### config.mk
export PLATFORM = asap7
export DESIGN_NAME = result_collector
export DESIGN_NICKNAME = d
export VERILOG_FILES = /design/src/rtl/result_collector_pkg.sv /design/src/rtl/rc_out_fifo.sv /design/src/rtl/result_collector.sv
export SDC_FILE = /design/constraint.sdc
export NUM_CORES = 1
export LEC_CHECK = 0
export BUFFER_PORTS_ARGS = -buffer_cell BUFx2_ASAP7_75t_R
export CAP_MARGIN = 40
export CELL_PAD_IN_SITES_DETAIL_PLACEMENT = 0
export CELL_PAD_IN_SITES_GLOBAL_PLACEMENT = 1
export CORE_ASPECT_RATIO = 1.2
export CORE_MARGIN = 1.2
export CORE_UTILIZATION = 45
export CORNER = WC
export CTS_CLUSTER_DIAMETER = 50
export DETAILED_ROUTE_END_ITERATION = 8
export GPL_TIMING_DRIVEN = 0
export PLACE_DENSITY = 0.87
export SLEW_MARGIN = 25
export SYNTH_ARGS = -nofsm -noshare
export SYNTH_HDL_FRONTEND = slang
export SYNTH_SLANG_ARGS = --single-unit
### constraint.sdc
# times in ps, capacitances in fF
create_clock -name clk -period 500 [get_ports clk]
set_clock_uncertainty 5 [all_clocks]
set_input_delay 25 -clock clk [delete_from_list [all_inputs] [get_ports clk]]
set_output_delay 25 -clock clk [all_outputs]
set_load 3 [all_outputs]
### src/rtl/result_collector_pkg.sv
// Shared types and constants for the in-order result retirement stage.
package result_collector_pkg;

    typedef enum logic [1:0] {
        IDLE    = 2'd0,
        WAIT    = 2'd1,
        ACK     = 2'd2,
        DISCARD = 2'd3
    } rc_state_t;

    localparam int UNIT_ADD  = 0;
    localparam int UNIT_MUL  = 1;
    localparam int UNIT_SINE = 2;

endpackage

### src/rtl/rc_out_fifo.sv
// Show-ahead circular buffer holding retired results until the CPU drains them.
// Reads a zero head when empty so the CPU port never shows stale data.
module rc_out_fifo
    import result_collector_pkg::*;
#(
    parameter int DATA_W    = 32,
    parameter int OUT_DEPTH = 4
) (
    input  logic                           clk,
    input  logic                           n_rst,
    input  logic                           wr_en,
    input  logic                           rd_en,
    input  logic [DATA_W-1:0]              wr_data,
    output logic [DATA_W-1:0]              rd_data,
    output logic [$clog2(OUT_DEPTH+1)-1:0] count,
    output logic                           empty,
    output logic                           full
);

    localparam int PTR_W = $clog2(OUT_DEPTH);
    localparam int CNT_W = $clog2(OUT_DEPTH + 1);
    localparam logic [CNT_W-1:0] FULL_CNT = CNT_W'(OUT_DEPTH);

    logic [DATA_W-1:0] mem [OUT_DEPTH];
    logic [PTR_W-1:0]  wr_ptr;
    logic [PTR_W-1:0]  rd_ptr;
    logic              wr_do;
    logic              rd_do;

    assign empty = (count == '0);
    assign full  = (count == FULL_CNT);
    assign wr_do = wr_en && !full;
    assign rd_do = rd_en && !empty;

    // Power-of-two depth lets the pointers wrap by plain overflow.
    always_ff @(posedge clk or negedge n_rst) begin
        if (!n_rst) begin
            wr_ptr <= '0;
            rd_ptr <= '0;
            count  <= '0;
        end else begin
            if (wr_do) wr_ptr <= wr_ptr + 1'b1;
            if (rd_do) rd_ptr <= rd_ptr + 1'b1;
            case ({wr_do, rd_do})
                2'b10:   count <= count + 1'b1;
                2'b01:   count <= count - 1'b1;
                default: count <= count;
            endcase
        end
    end

    always_ff @(posedge clk) begin
        if (wr_do) mem[wr_ptr] <= wr_data;
    end

    assign rd_data = empty ? '0 : mem[rd_ptr];

endmodule

### src/rtl/result_collector.sv
// In-order retirement: waits on the unit named by the head op tag, captures its
// result into the output buffer, then acknowledges the unit and pops the tag.
//
// state   | meaning
// IDLE    | op FIFO empty, nothing to retire
// WAIT    | head tag sampled; waiting for that unit's done and buffer space
// ACK     | result captured; serv to the unit and pop the tag this cycle
// DISCARD | head tag names no unit; pop it and flag tag_err
module result_collector
    import result_collector_pkg::*;
#(
    parameter int NUM_UNITS = 3,
    parameter int DATA_W    = 32,
    parameter int TAG_W     = 3,
    parameter int OUT_DEPTH = 4
) (
    input  logic                           clk,
    input  logic                           n_rst,
    input  logic [NUM_UNITS*DATA_W-1:0]    unit_result,
    input  logic [NUM_UNITS-1:0]           unit_done,
    output logic [NUM_UNITS-1:0]           unit_serv,
    input  logic [TAG_W-1:0]               tag_fifo_out,
    input  logic                           tag_fifo_empty,
    output logic                           tag_fifo_pop,
    input  logic                           cpu_pop,
    output logic [DATA_W-1:0]              result,
    output logic                           result_valid,
    output logic                           out_fifo_hold,
    output logic [$clog2(OUT_DEPTH+1)-1:0] out_count,
    output logic                           tag_err
);

    rc_state_t         state_q;
    rc_state_t         state_d;
    logic [TAG_W-1:0]  tag_q;
    logic              tag_bad;
    logic              sel_done;
    logic [DATA_W-1:0] sel_result;
    logic              capture;
    logic              latch_tag;
    logic              buf_empty;
    logic              buf_full;
    logic              tag_err_q;

    // Unit mux; a tag matching no unit is flagged rather than indexed out of range.
    always_comb begin
        sel_done   = 1'b0;
        sel_result = '0;
        tag_bad    = 1'b1;
        for (int i = 0; i < NUM_UNITS; i++) begin
            if (tag_fifo_out == TAG_W'(i)) begin
                sel_done   = unit_done[i];
                sel_result = unit_result[i*DATA_W +: DATA_W];
                tag_bad    = 1'b0;
            end
        end
    end

    always_comb begin
        state_d = state_q;
        capture = 1'b0;
        case (state_q)
            IDLE: begin
                if (!tag_fifo_empty) state_d = WAIT;
            end
            WAIT: begin
                if (tag_fifo_empty) begin
                    state_d = IDLE;
                end else if (tag_bad) begin
                    state_d = DISCARD;
                end else if (sel_done && !buf_full) begin
                    capture = 1'b1;
                    state_d = ACK;
                end
            end
            // Empty is seen pre-pop here; WAIT re-checks it next cycle.
            ACK, DISCARD: begin
                state_d = tag_fifo_empty ? IDLE : WAIT;
            end
            default: state_d = IDLE;
        endcase
    end

    assign latch_tag = (state_q == WAIT) && ((state_d == ACK) || (state_d == DISCARD));

    always_ff @(posedge clk or negedge n_rst) begin
        if (!n_rst) begin
            state_q   <= IDLE;
            tag_q     <= '0;
            tag_err_q <= 1'b0;
        end else begin
            state_q <= state_d;
            if (latch_tag) tag_q <= tag_fifo_out;
            if (state_d == DISCARD) tag_err_q <= 1'b1;
        end
    end

    always_comb begin
        unit_serv = '0;
        for (int i = 0; i < NUM_UNITS; i++) begin
            unit_serv[i] = (state_q == ACK) && (tag_q == TAG_W'(i));
        end
    end

    assign tag_fifo_pop  = (state_q == ACK) || (state_q == DISCARD);
    assign tag_err       = tag_err_q;
    assign result_valid  = !buf_empty;
    assign out_fifo_hold = buf_full;

    rc_out_fifo #(
        .DATA_W    (DATA_W),
        .OUT_DEPTH (OUT_DEPTH)
    ) u_out_fifo (
        .clk     (clk),
        .n_rst   (n_rst),
        .wr_en   (capture),
        .rd_en   (cpu_pop),
        .wr_data (sel_result),
        .rd_data (result),
        .count   (out_count),
        .empty   (buf_empty),
        .full    (buf_full)
    );

endmodule

==> flow_results.xml, run 1 <==
<?xml version="1.0" encoding="UTF-8"?>
<metrics>
  <group name="layout">
    <metric name="final_layout_size_suffix_gt1_share" unit="%">47.5</metric>
    <metric name="nFillCells" unit="">1321</metric>
    <metric name="final_cell_count_no_fill" unit="">1310</metric>
    <metric name="final_net_count" unit="">1277</metric>
    <metric name="num_antenna_cells" unit="">0</metric>
    <metric name="p_r_area_growth_vs_syn" unit="%">25.6</metric>
  </group>
  <group name="clock_network">
    <metric name="tritoncts" unit="">done</metric>
    <metric name="clock_tree.root_cell" unit="">BUFx4</metric>
    <metric name="h-tree-depth" unit="">4</metric>
    <metric name="clockBufferDepth" unit="">2</metric>
    <metric name="clk_pin_slew_worst_paths" unit="ps">23</metric>
    <metric name="tritoncts.num_buffers" unit="">17</metric>
    <metric name="clock_sink_count" unit="">141</metric>
    <metric name="clkLatencyLatePin" unit="ps">124</metric>
  </group>
  <group name="route">
    <metric name="dr.pass1.iters" unit="">3</metric>
    <metric name="wl_m4" unit="um">256</metric>
    <metric name="detailroute.wirelength.m3" unit="um">1370</metric>
    <metric name="wl_per_cell" unit="um">2.09</metric>
    <metric name="drt-initial-drc-count" unit="">166</metric>
    <metric name="routed-via-count" unit="">8674</metric>
    <metric name="drcViolationCount" unit="">0</metric>
    <metric name="routed_via_density" unit="">6.62</metric>
    <metric name="route.layer.m2.wl" unit="um">1020</metric>
    <metric name="postRouteWirelength" unit="um">2740</metric>
    <metric name="drtAntennaViolNets" unit="">0</metric>
  </group>
  <group name="timing">
    <metric name="min_period_over_period" unit="%">98.4</metric>
    <metric name="timing.final.ws_setup" unit="ps">7.85</metric>
    <metric name="worst_slew_pin_slew" unit="ps">115</metric>
    <metric name="period_minus_slack" unit="ps">492</metric>
    <metric name="setup-violations-final" unit="">0</metric>
    <metric name="fin_worst_hold_slack" unit="ps">0.404</metric>
    <metric name="final-hold-violation-count" unit="">0</metric>
    <metric name="timing_max_transition_violations_final" unit="">0</metric>
    <metric name="rsz0062_at_grt" unit="">true</metric>
    <metric name="relSlewSlack" unit="%">64.1</metric>
    <metric name="fmaxAchievable" unit="GHz">2.03</metric>
  </group>
  <group name="die">
    <metric name="fp.coreArea" unit="um^2">243</metric>
    <metric name="floorplan.die.width" unit="um">16.8</metric>
    <metric name="ioPinCount" unit="">148</metric>
    <metric name="initial_utilization" unit="%">45.7</metric>
    <metric name="overall_die_area" unit="um^2">329</metric>
    <metric name="rows" unit="">63</metric>
    <metric name="die_height" unit="um">19.6</metric>
  </group>
  <group name="place">
    <metric name="numPlacedInstances" unit="">1174</metric>
    <metric name="place_ws" unit="ps">-5.94</metric>
    <metric name="io_buffers" unit="">146</metric>
    <metric name="place_congestion" unit="">0.554</metric>
    <metric name="dp.final_hpwl" unit="um">1920</metric>
  </group>
  <group name="yosys">
    <metric name="yosysWarnings" unit="">1</metric>
    <metric name="post-synth-top-area-fraction" unit="%">33.5</metric>
    <metric name="yosysTopAreaCell" unit="">DFFHQNx1</metric>
    <metric name="netlist-cell-type-count" unit="">28</metric>
    <metric name="top_cells_by_area_synth" unit="">DFFHQNx1, NAND2x1, OA21x2</metric>
    <metric name="netlist_area" unit="um^2">111</metric>
    <metric name="synth_seq_cells" unit="">141</metric>
    <metric name="synth_cells" unit="">890</metric>
    <metric name="synth_sequential_area_ratio" unit="%">38.0</metric>
    <metric name="synth.avg_cell_area" unit="um^2">0.125</metric>
  </group>
  <group name="worst_setup_path">
    <metric name="critical_path.endpoint_type" unit="">output port</metric>
    <metric name="cp_max_fo" unit="">10</metric>
    <metric name="cp_data_arrival_time" unit="ps">462</metric>
    <metric name="critPathRequiredTime" unit="ps">470</metric>
    <metric name="setup.worst_path.start_class" unit="">flip-flop</metric>
    <metric name="worstReg2RegStart" unit="">u_out_fifo.count[2]$_DFFE_PN0P_</metric>
    <metric name="worst_setup_path_startpoint" unit="">u_out_fifo.rd_ptr[0]$_DFFE_PN0P_</metric>
    <metric name="path_class" unit="">reg -&gt; out</metric>
  </group>
  <group name="power_and_ir_drop">
    <metric name="power_frac_comb" unit="%">48.9</metric>
    <metric name="power_leakage" unit="uW">1.65</metric>
    <metric name="power.share.sequential" unit="%">35.8</metric>
    <metric name="vdd.ir_drop.worst" unit="mV">3.96</metric>
    <metric name="switching_portion_of_total_power" unit="%">33.8</metric>
    <metric name="powerDensity" unit="nW/um^2">11300</metric>
    <metric name="switching_power" unit="uW">534</metric>
    <metric name="internal-power" unit="uW">1040</metric>
    <metric name="pwr-share-clk" unit="%">15.3</metric>
  </group>
  <group name="grt">
    <metric name="globalRoute.totalOverflow" unit="">0</metric>
    <metric name="gr-usage-all-layers" unit="%">10.1</metric>
    <metric name="grt_start_max_net_pins" unit="">17</metric>
    <metric name="grt_pass1_wl" unit="um">4210</metric>
    <metric name="grt_pass1_vias" unit="">8286</metric>
  </group>
  <group name="outcome">
    <metric name="status" unit="">finished, final reports clean</metric>
  </group>
  <group name="min_path">
    <metric name="min-delay-start" unit="">unit_result[27]</metric>
    <metric name="hold_path.class" unit="">in -&gt; reg</metric>
  </group>
  <group name="job">
    <metric name="max_cap_viol_count" unit="">0</metric>
  </group>
</metrics>
==> cell usage after synthesis, drive strengths merged <==
library cell and count:
OR4 3, AOI211 1, AOI22 32, OA21 97
DFFASRHQN 13, TIEHI 1, AO221 1, AND4 4
OR3 1, AND2 39, OA211 66, AO32 1
NAND2 131, OAI21 2, AO21 101, XNOR2 6
OR5 1, DFFHQN 128, NOR2 99, INV 83
BUF 70, AND3 8, AOI21 2
==> routing by layer <==
metal / global-route usage, % / part of all wire (%) / vias to the layer above
M1: - / - / 3508
M3: 21.0 / 50 / 442
M4: 3.07 / 9.3 / 91
M6: 0 / 0 / 0
M5: 2.86 / 3.6 / 0
M7: 0 / 0 / -
M2: 22.0 / 37 / 4633
==> placed cells by master, fill, tap and decap left out, types with 3 or more instances in the layout <==
master	count
AND2x2	39
AND3x1	8
AND4x1	4
AO21x1	101
AOI22x1	32
BUFx10	17
BUFx12f	6
BUFx2	269
BUFx3	19
BUFx4f	4
BUFx6f	22
DFFASRHQNx1	13
DFFHQNx1	128
INVx1	82
INVx3	5
INVx4	3
NAND2x1	130
NOR2x1	99
OA211x2	66
OA21x2	97
OR4x1	3
TIEHIx1	13
XNOR2x2	6
==> worst max-delay path, stage by stage, from the launching register on <==
cell	delay, ps
DFFASRHQNx1	87
BUFx6f	34
BUFx6f	30
BUFx6f	37
NAND2x1	15
OA211x2	53
OA21x2	40
BUFx2	38
==> metrics by stage <==
step                      util, %  cell area, um^2  total power, uW  setup TNS, ps
after CTS                    56.9              139             1570        -0.0679
after global routing         57.4              140             1640          -48.9
after global placement       51.8              126             1300           -158
after floorplan                 -              112             1160              0
after detailed placement     51.8              126             1310           -259
final                        57.4              140             1580              0
==> cell type report <==
cell class / count / area (um^2) / share of cell area, %
clock inverter: 12 / 1.06 / 0.762
buffer: 70 / 8.15 / 5.83
multi-input combinational: 595 / 58.2 / 41.6
tie: 13 / 0.569 / 0.407
tap: 126 / 3.67 / 2.63
inverter: 83 / 3.65 / 2.61
timing repair buffer: 250 / 18.4 / 13.2
sequential: 141 / 42.3 / 30.2
clock buffer: 20 / 3.82 / 2.73
==> power groups by stage <==
stage	sequential (uW)	combinational (uW)	clock [uW]
2_1_floorplan	570	585	0
3_3_place_gp	577	725	0
3_5_place_dp	578	728	0
4_1_cts	567	757	242
5_1_grt	573	810	252
6_report	566	772	242
==> cells by family after synthesis <==
kind of cell	count (synthesis)	synth area share, %
and+or+nand+nor	286	22.6
buffers and inverters	153	9.79
xor gates and xnor gates	6	0.865
DFF	141	38.0
other	1	0.0393
AOI/OAI and AO/OA	303	28.8
==> timing repair <==
action	CTS	global route
endpoints found under the hold margin	149	6
gates cloned	0	1
setup endpoints to repair	137	41
setup buffers	4	2
pin swaps	0	1
hold buffers	93	4
gates resized for setup	18	24
==> path summary, 6_finish.rpt <==
kind                                               endpoint  slack, ps  depth (start not counted)
max                                               result[0]          8                          7
min                         u_out_fifo.mem[2][27]$_DFFE_PP_        0.4                          5
max reg2reg                  u_out_fifo.mem[0][5]$_DFFE_PP_         12                          8
min reg2reg                 u_out_fifo.mem[1][21]$_DFFE_PP_         93                          2
max in group asynchronous  u_out_fifo.rd_ptr[0]$_DFFE_PN0P_        426                          6
min in group asynchronous   u_out_fifo.count[0]$_DFFE_PN0P_         20                          6
==> state kept, by name, indices dropped and copies added, names as in the netlist <==
| register | count |
|---|---|
| state_q | 2 |
| tag_err | 1 |
| tag_q | 3 |
| u_out_fifo.count | 3 |
| u_out_fifo.mem | 128 |
| u_out_fifo.rd_ptr | 2 |
| u_out_fifo.wr_ptr | 2 |
(Power assumes the default switching activity.)
==> run 2: changes to the inputs <==
- MAX_ROUTING_LAYER: unset -> M5
==> run 2 against run 1 <==
Net effect: the run now ends with negative hold slack unresolved; critical path depth unchanged; worst setup slack gained 0.40 ps; fmax about the same; sequential share of layout area stayed put.
==> flow_results.xml, run 2 (synthesized netlist as in run 1, its figures left out) <==
<?xml version="1.0" encoding="UTF-8"?>
<metrics>
  <group name="layout">
    <metric name="final_layout_size_suffix_gt1_share" unit="%">47.5</metric>
    <metric name="largestRegisters" unit="">u_out_fifo.mem (128), tag_q (3), u_out_fifo.count (3)</metric>
    <metric name="max_flop_register" unit="">u_out_fifo.mem</metric>
    <metric name="stdcell_area" unit="um^2">140</metric>
    <metric name="final_net_count" unit="">1277</metric>
    <metric name="top_library_cells_by_usage_in_the_layout_fill_and_taps_aside" unit="">BUFx2, NAND2x1, DFFHQNx1</metric>
    <metric name="layout_commonest_cell" unit="">BUFx2</metric>
    <metric name="nFillCells" unit="">1318</metric>
    <metric name="num_antenna_cells" unit="">0</metric>
    <metric name="p_r_area_growth_vs_syn" unit="%">25.6</metric>
    <metric name="largest_register_ffs" unit="">128</metric>
    <metric name="final_cell_count_no_fill" unit="">1310</metric>
  </group>
  <group name="clock_network">
    <metric name="clock_sink_count" unit="">141</metric>
    <metric name="clock_tree.root_cell" unit="">BUFx4</metric>
    <metric name="h-tree-depth" unit="">4</metric>
    <metric name="clockBufferDepth" unit="">2</metric>
    <metric name="tritoncts" unit="">done</metric>
    <metric name="clkLatencyLatePin" unit="ps">124</metric>
    <metric name="clk_pin_slew_worst_paths" unit="ps">23</metric>
    <metric name="tritoncts.num_buffers" unit="">17</metric>
  </group>
  <group name="place">
    <metric name="place_congestion" unit="">0.608</metric>
    <metric name="numPlacedInstances" unit="">1174</metric>
    <metric name="dp.final_hpwl" unit="um">1920</metric>
    <metric name="placed_area" unit="um^2">126</metric>
    <metric name="io_buffers" unit="">146</metric>
  </group>
  <group name="route">
    <metric name="routed-via-count" unit="">8673</metric>
    <metric name="drcViolationCount" unit="">0</metric>
    <metric name="drtAntennaViolNets" unit="">0</metric>
    <metric name="drt-initial-drc-count" unit="">156</metric>
    <metric name="routed_via_density" unit="">6.62</metric>
    <metric name="dr.pass1.iters" unit="">4</metric>
    <metric name="postRouteWirelength" unit="um">2740</metric>
    <metric name="wl_per_cell" unit="um">2.09</metric>
  </group>
  <group name="worst_setup_path">
    <metric name="cp_max_fo" unit="">10</metric>
    <metric name="critPathRequiredTime" unit="ps">470</metric>
    <metric name="setup.worst_path.start_class" unit="">flip-flop</metric>
    <metric name="cp_slowest_stage_delay" unit="ps">87</metric>
    <metric name="worst_path_most_repeated_cell" unit="">BUFx6f</metric>
    <metric name="critical_path.endpoint_type" unit="">output port</metric>
    <metric name="cp_data_arrival_time" unit="ps">462</metric>
    <metric name="path_class" unit="">reg -&gt; out</metric>
    <metric name="timing.critical_path.slowest_stage_cell" unit="">DFFASRHQNx1</metric>
    <metric name="cp_cell_sequence" unit="">BUFx6f -&gt; BUFx6f -&gt; BUFx6f -&gt; NAND2x1 -&gt; OA211x2 -&gt; OA21x2 -&gt; BUFx2</metric>
  </group>
  <group name="die">
    <metric name="overall_die_area" unit="um^2">329</metric>
    <metric name="fp.coreArea" unit="um^2">243</metric>
    <metric name="initial_utilization" unit="%">45.7</metric>
    <metric name="floorplan.die.width" unit="um">16.8</metric>
    <metric name="ioPinCount" unit="">148</metric>
    <metric name="rows" unit="">63</metric>
    <metric name="die_height" unit="um">19.6</metric>
  </group>
  <group name="timing">
    <metric name="relSlewSlack" unit="%">64.0</metric>
    <metric name="totalNegativeSetupSlack" unit="ps">0</metric>
    <metric name="rsz0062_at_grt" unit="">true</metric>
    <metric name="timing_max_transition_violations_final" unit="">0</metric>
    <metric name="fmaxAchievable" unit="GHz">2.03</metric>
    <metric name="period_minus_slack" unit="ps">492</metric>
    <metric name="worst_slew_pin_slew" unit="ps">115</metric>
    <metric name="setup-violations-final" unit="">0</metric>
    <metric name="final-hold-violation-count" unit="">1</metric>
    <metric name="min_period_over_period" unit="%">98.4</metric>
    <metric name="fin_worst_hold_slack" unit="ps">-0.0702</metric>
  </group>
  <group name="power_and_ir_drop">
    <metric name="powerDensity" unit="nW/um^2">11300</metric>
    <metric name="power" unit="uW">1580</metric>
    <metric name="vdd.ir_drop.worst" unit="mV">3.97</metric>
    <metric name="power_leakage" unit="uW">1.65</metric>
  </group>
  <group name="grt">
    <metric name="globalRoute.totalOverflow" unit="">0</metric>
    <metric name="gr-usage-all-layers" unit="%">13.1</metric>
    <metric name="grt_pass1_vias" unit="">8285</metric>
    <metric name="grt_start_max_net_pins" unit="">17</metric>
    <metric name="grt_pass1_wl" unit="um">4200</metric>
  </group>
  <group name="outcome">
    <metric name="violations" unit="">negative hold slack</metric>
    <metric name="status" unit="">finished with violations</metric>
  </group>
  <group name="job">
    <metric name="max_cap_viol_count" unit="">0</metric>
  </group>
  <group name="min_path">
    <metric name="hold_path.class" unit="">in -&gt; reg</metric>
  </group>
</metrics>
[run 2: cell counts in the layout (fill, tap and decap cells not counted)]
Identical to the previous run, type by type.
[run 2: per-stage QoR]
stage | util (%) | setup slack [ps]
finish | 57.4 | 8.24
global route | 57.4 | -3.86
CTS | 57.0 | -0.176
detailed placement | 51.8 | -6.00
global placement | 51.8 | -5.65
floorplan | - | 29.6
[run 2: worst max-delay path, delay by kind of cell (launching register included)]
family,cells,cell delay [ps]
flip-flops,1,87
AO/OA/AOI/OAI,2,93
AND/OR/NAND/NOR,1,16
buffers and inverters,4,140
[run 2: area by class of cell]
class                      count  area (um^2)  area share, %
timing repair buffer         250         18.4           13.2
inverter                      83         3.65           2.61
clock inverter                12         1.06          0.762
clock buffer                  20         3.82           2.73
buffer                        70         8.15           5.83
tap                          126         3.67           2.63
tie                           13        0.569          0.407
multi-input combinational    595         58.2           41.6
sequential                   141         42.3           30.2
[run 2: worst paths after layout]
path	from	endpoint	slack, ps	depth (start not counted)
hold reg to reg	u_out_fifo.mem[1][21]$_DFFE_PP_	u_out_fifo.mem[1][21]$_DFFE_PP_	93	2
hold / removal	unit_result[27]	u_out_fifo.mem[2][27]$_DFFE_PP_	-0.07	5
setup reg to reg	u_out_fifo.count[2]$_DFFE_PN0P_	u_out_fifo.mem[0][5]$_DFFE_PP_	13	8
max in group asynchronous	n_rst	u_out_fifo.rd_ptr[1]$_DFFE_PN0P_	428	6
min in group asynchronous	n_rst	u_out_fifo.count[0]$_DFFE_PN0P_	18	6
setup / recovery	u_out_fifo.rd_ptr[0]$_DFFE_PN0P_	result[2]	8	7
[run 2: what timing repair did]
action	4_1_cts	5_1_grt
setup buffers	4	2
setup endpoints to repair	138	34
gates cloned	0	1
endpoints found under the hold margin	149	5
hold buffers	94	3
pin swaps	0	0
gates resized for setup	18	24
[run 2: routing by layer]
| layer | vias to the layer above | routed length, um | share of wire, % | global-route usage, % |
|---|---|---|---|---|
| M1 | 3508 | - | - | - |
| M2 | 4635 | 1030 | 38 | 22.1 |
| M3 | 444 | 1360 | 50 | 21.0 |
| M4 | 86 | 244 | 8.9 | 3.10 |
| M5 | 0 | 100 | 3.7 | 2.74 |
| M6 | 0 | 0 | 0 | - |
| M7 | - | 0 | 0 | - |
[run 2: power by group]
group	switching [uW]	internal, uW	total, uW
sequential	86.8	479	566
clock	109	133	242
combinational	339	433	773
total	535	1040	1580
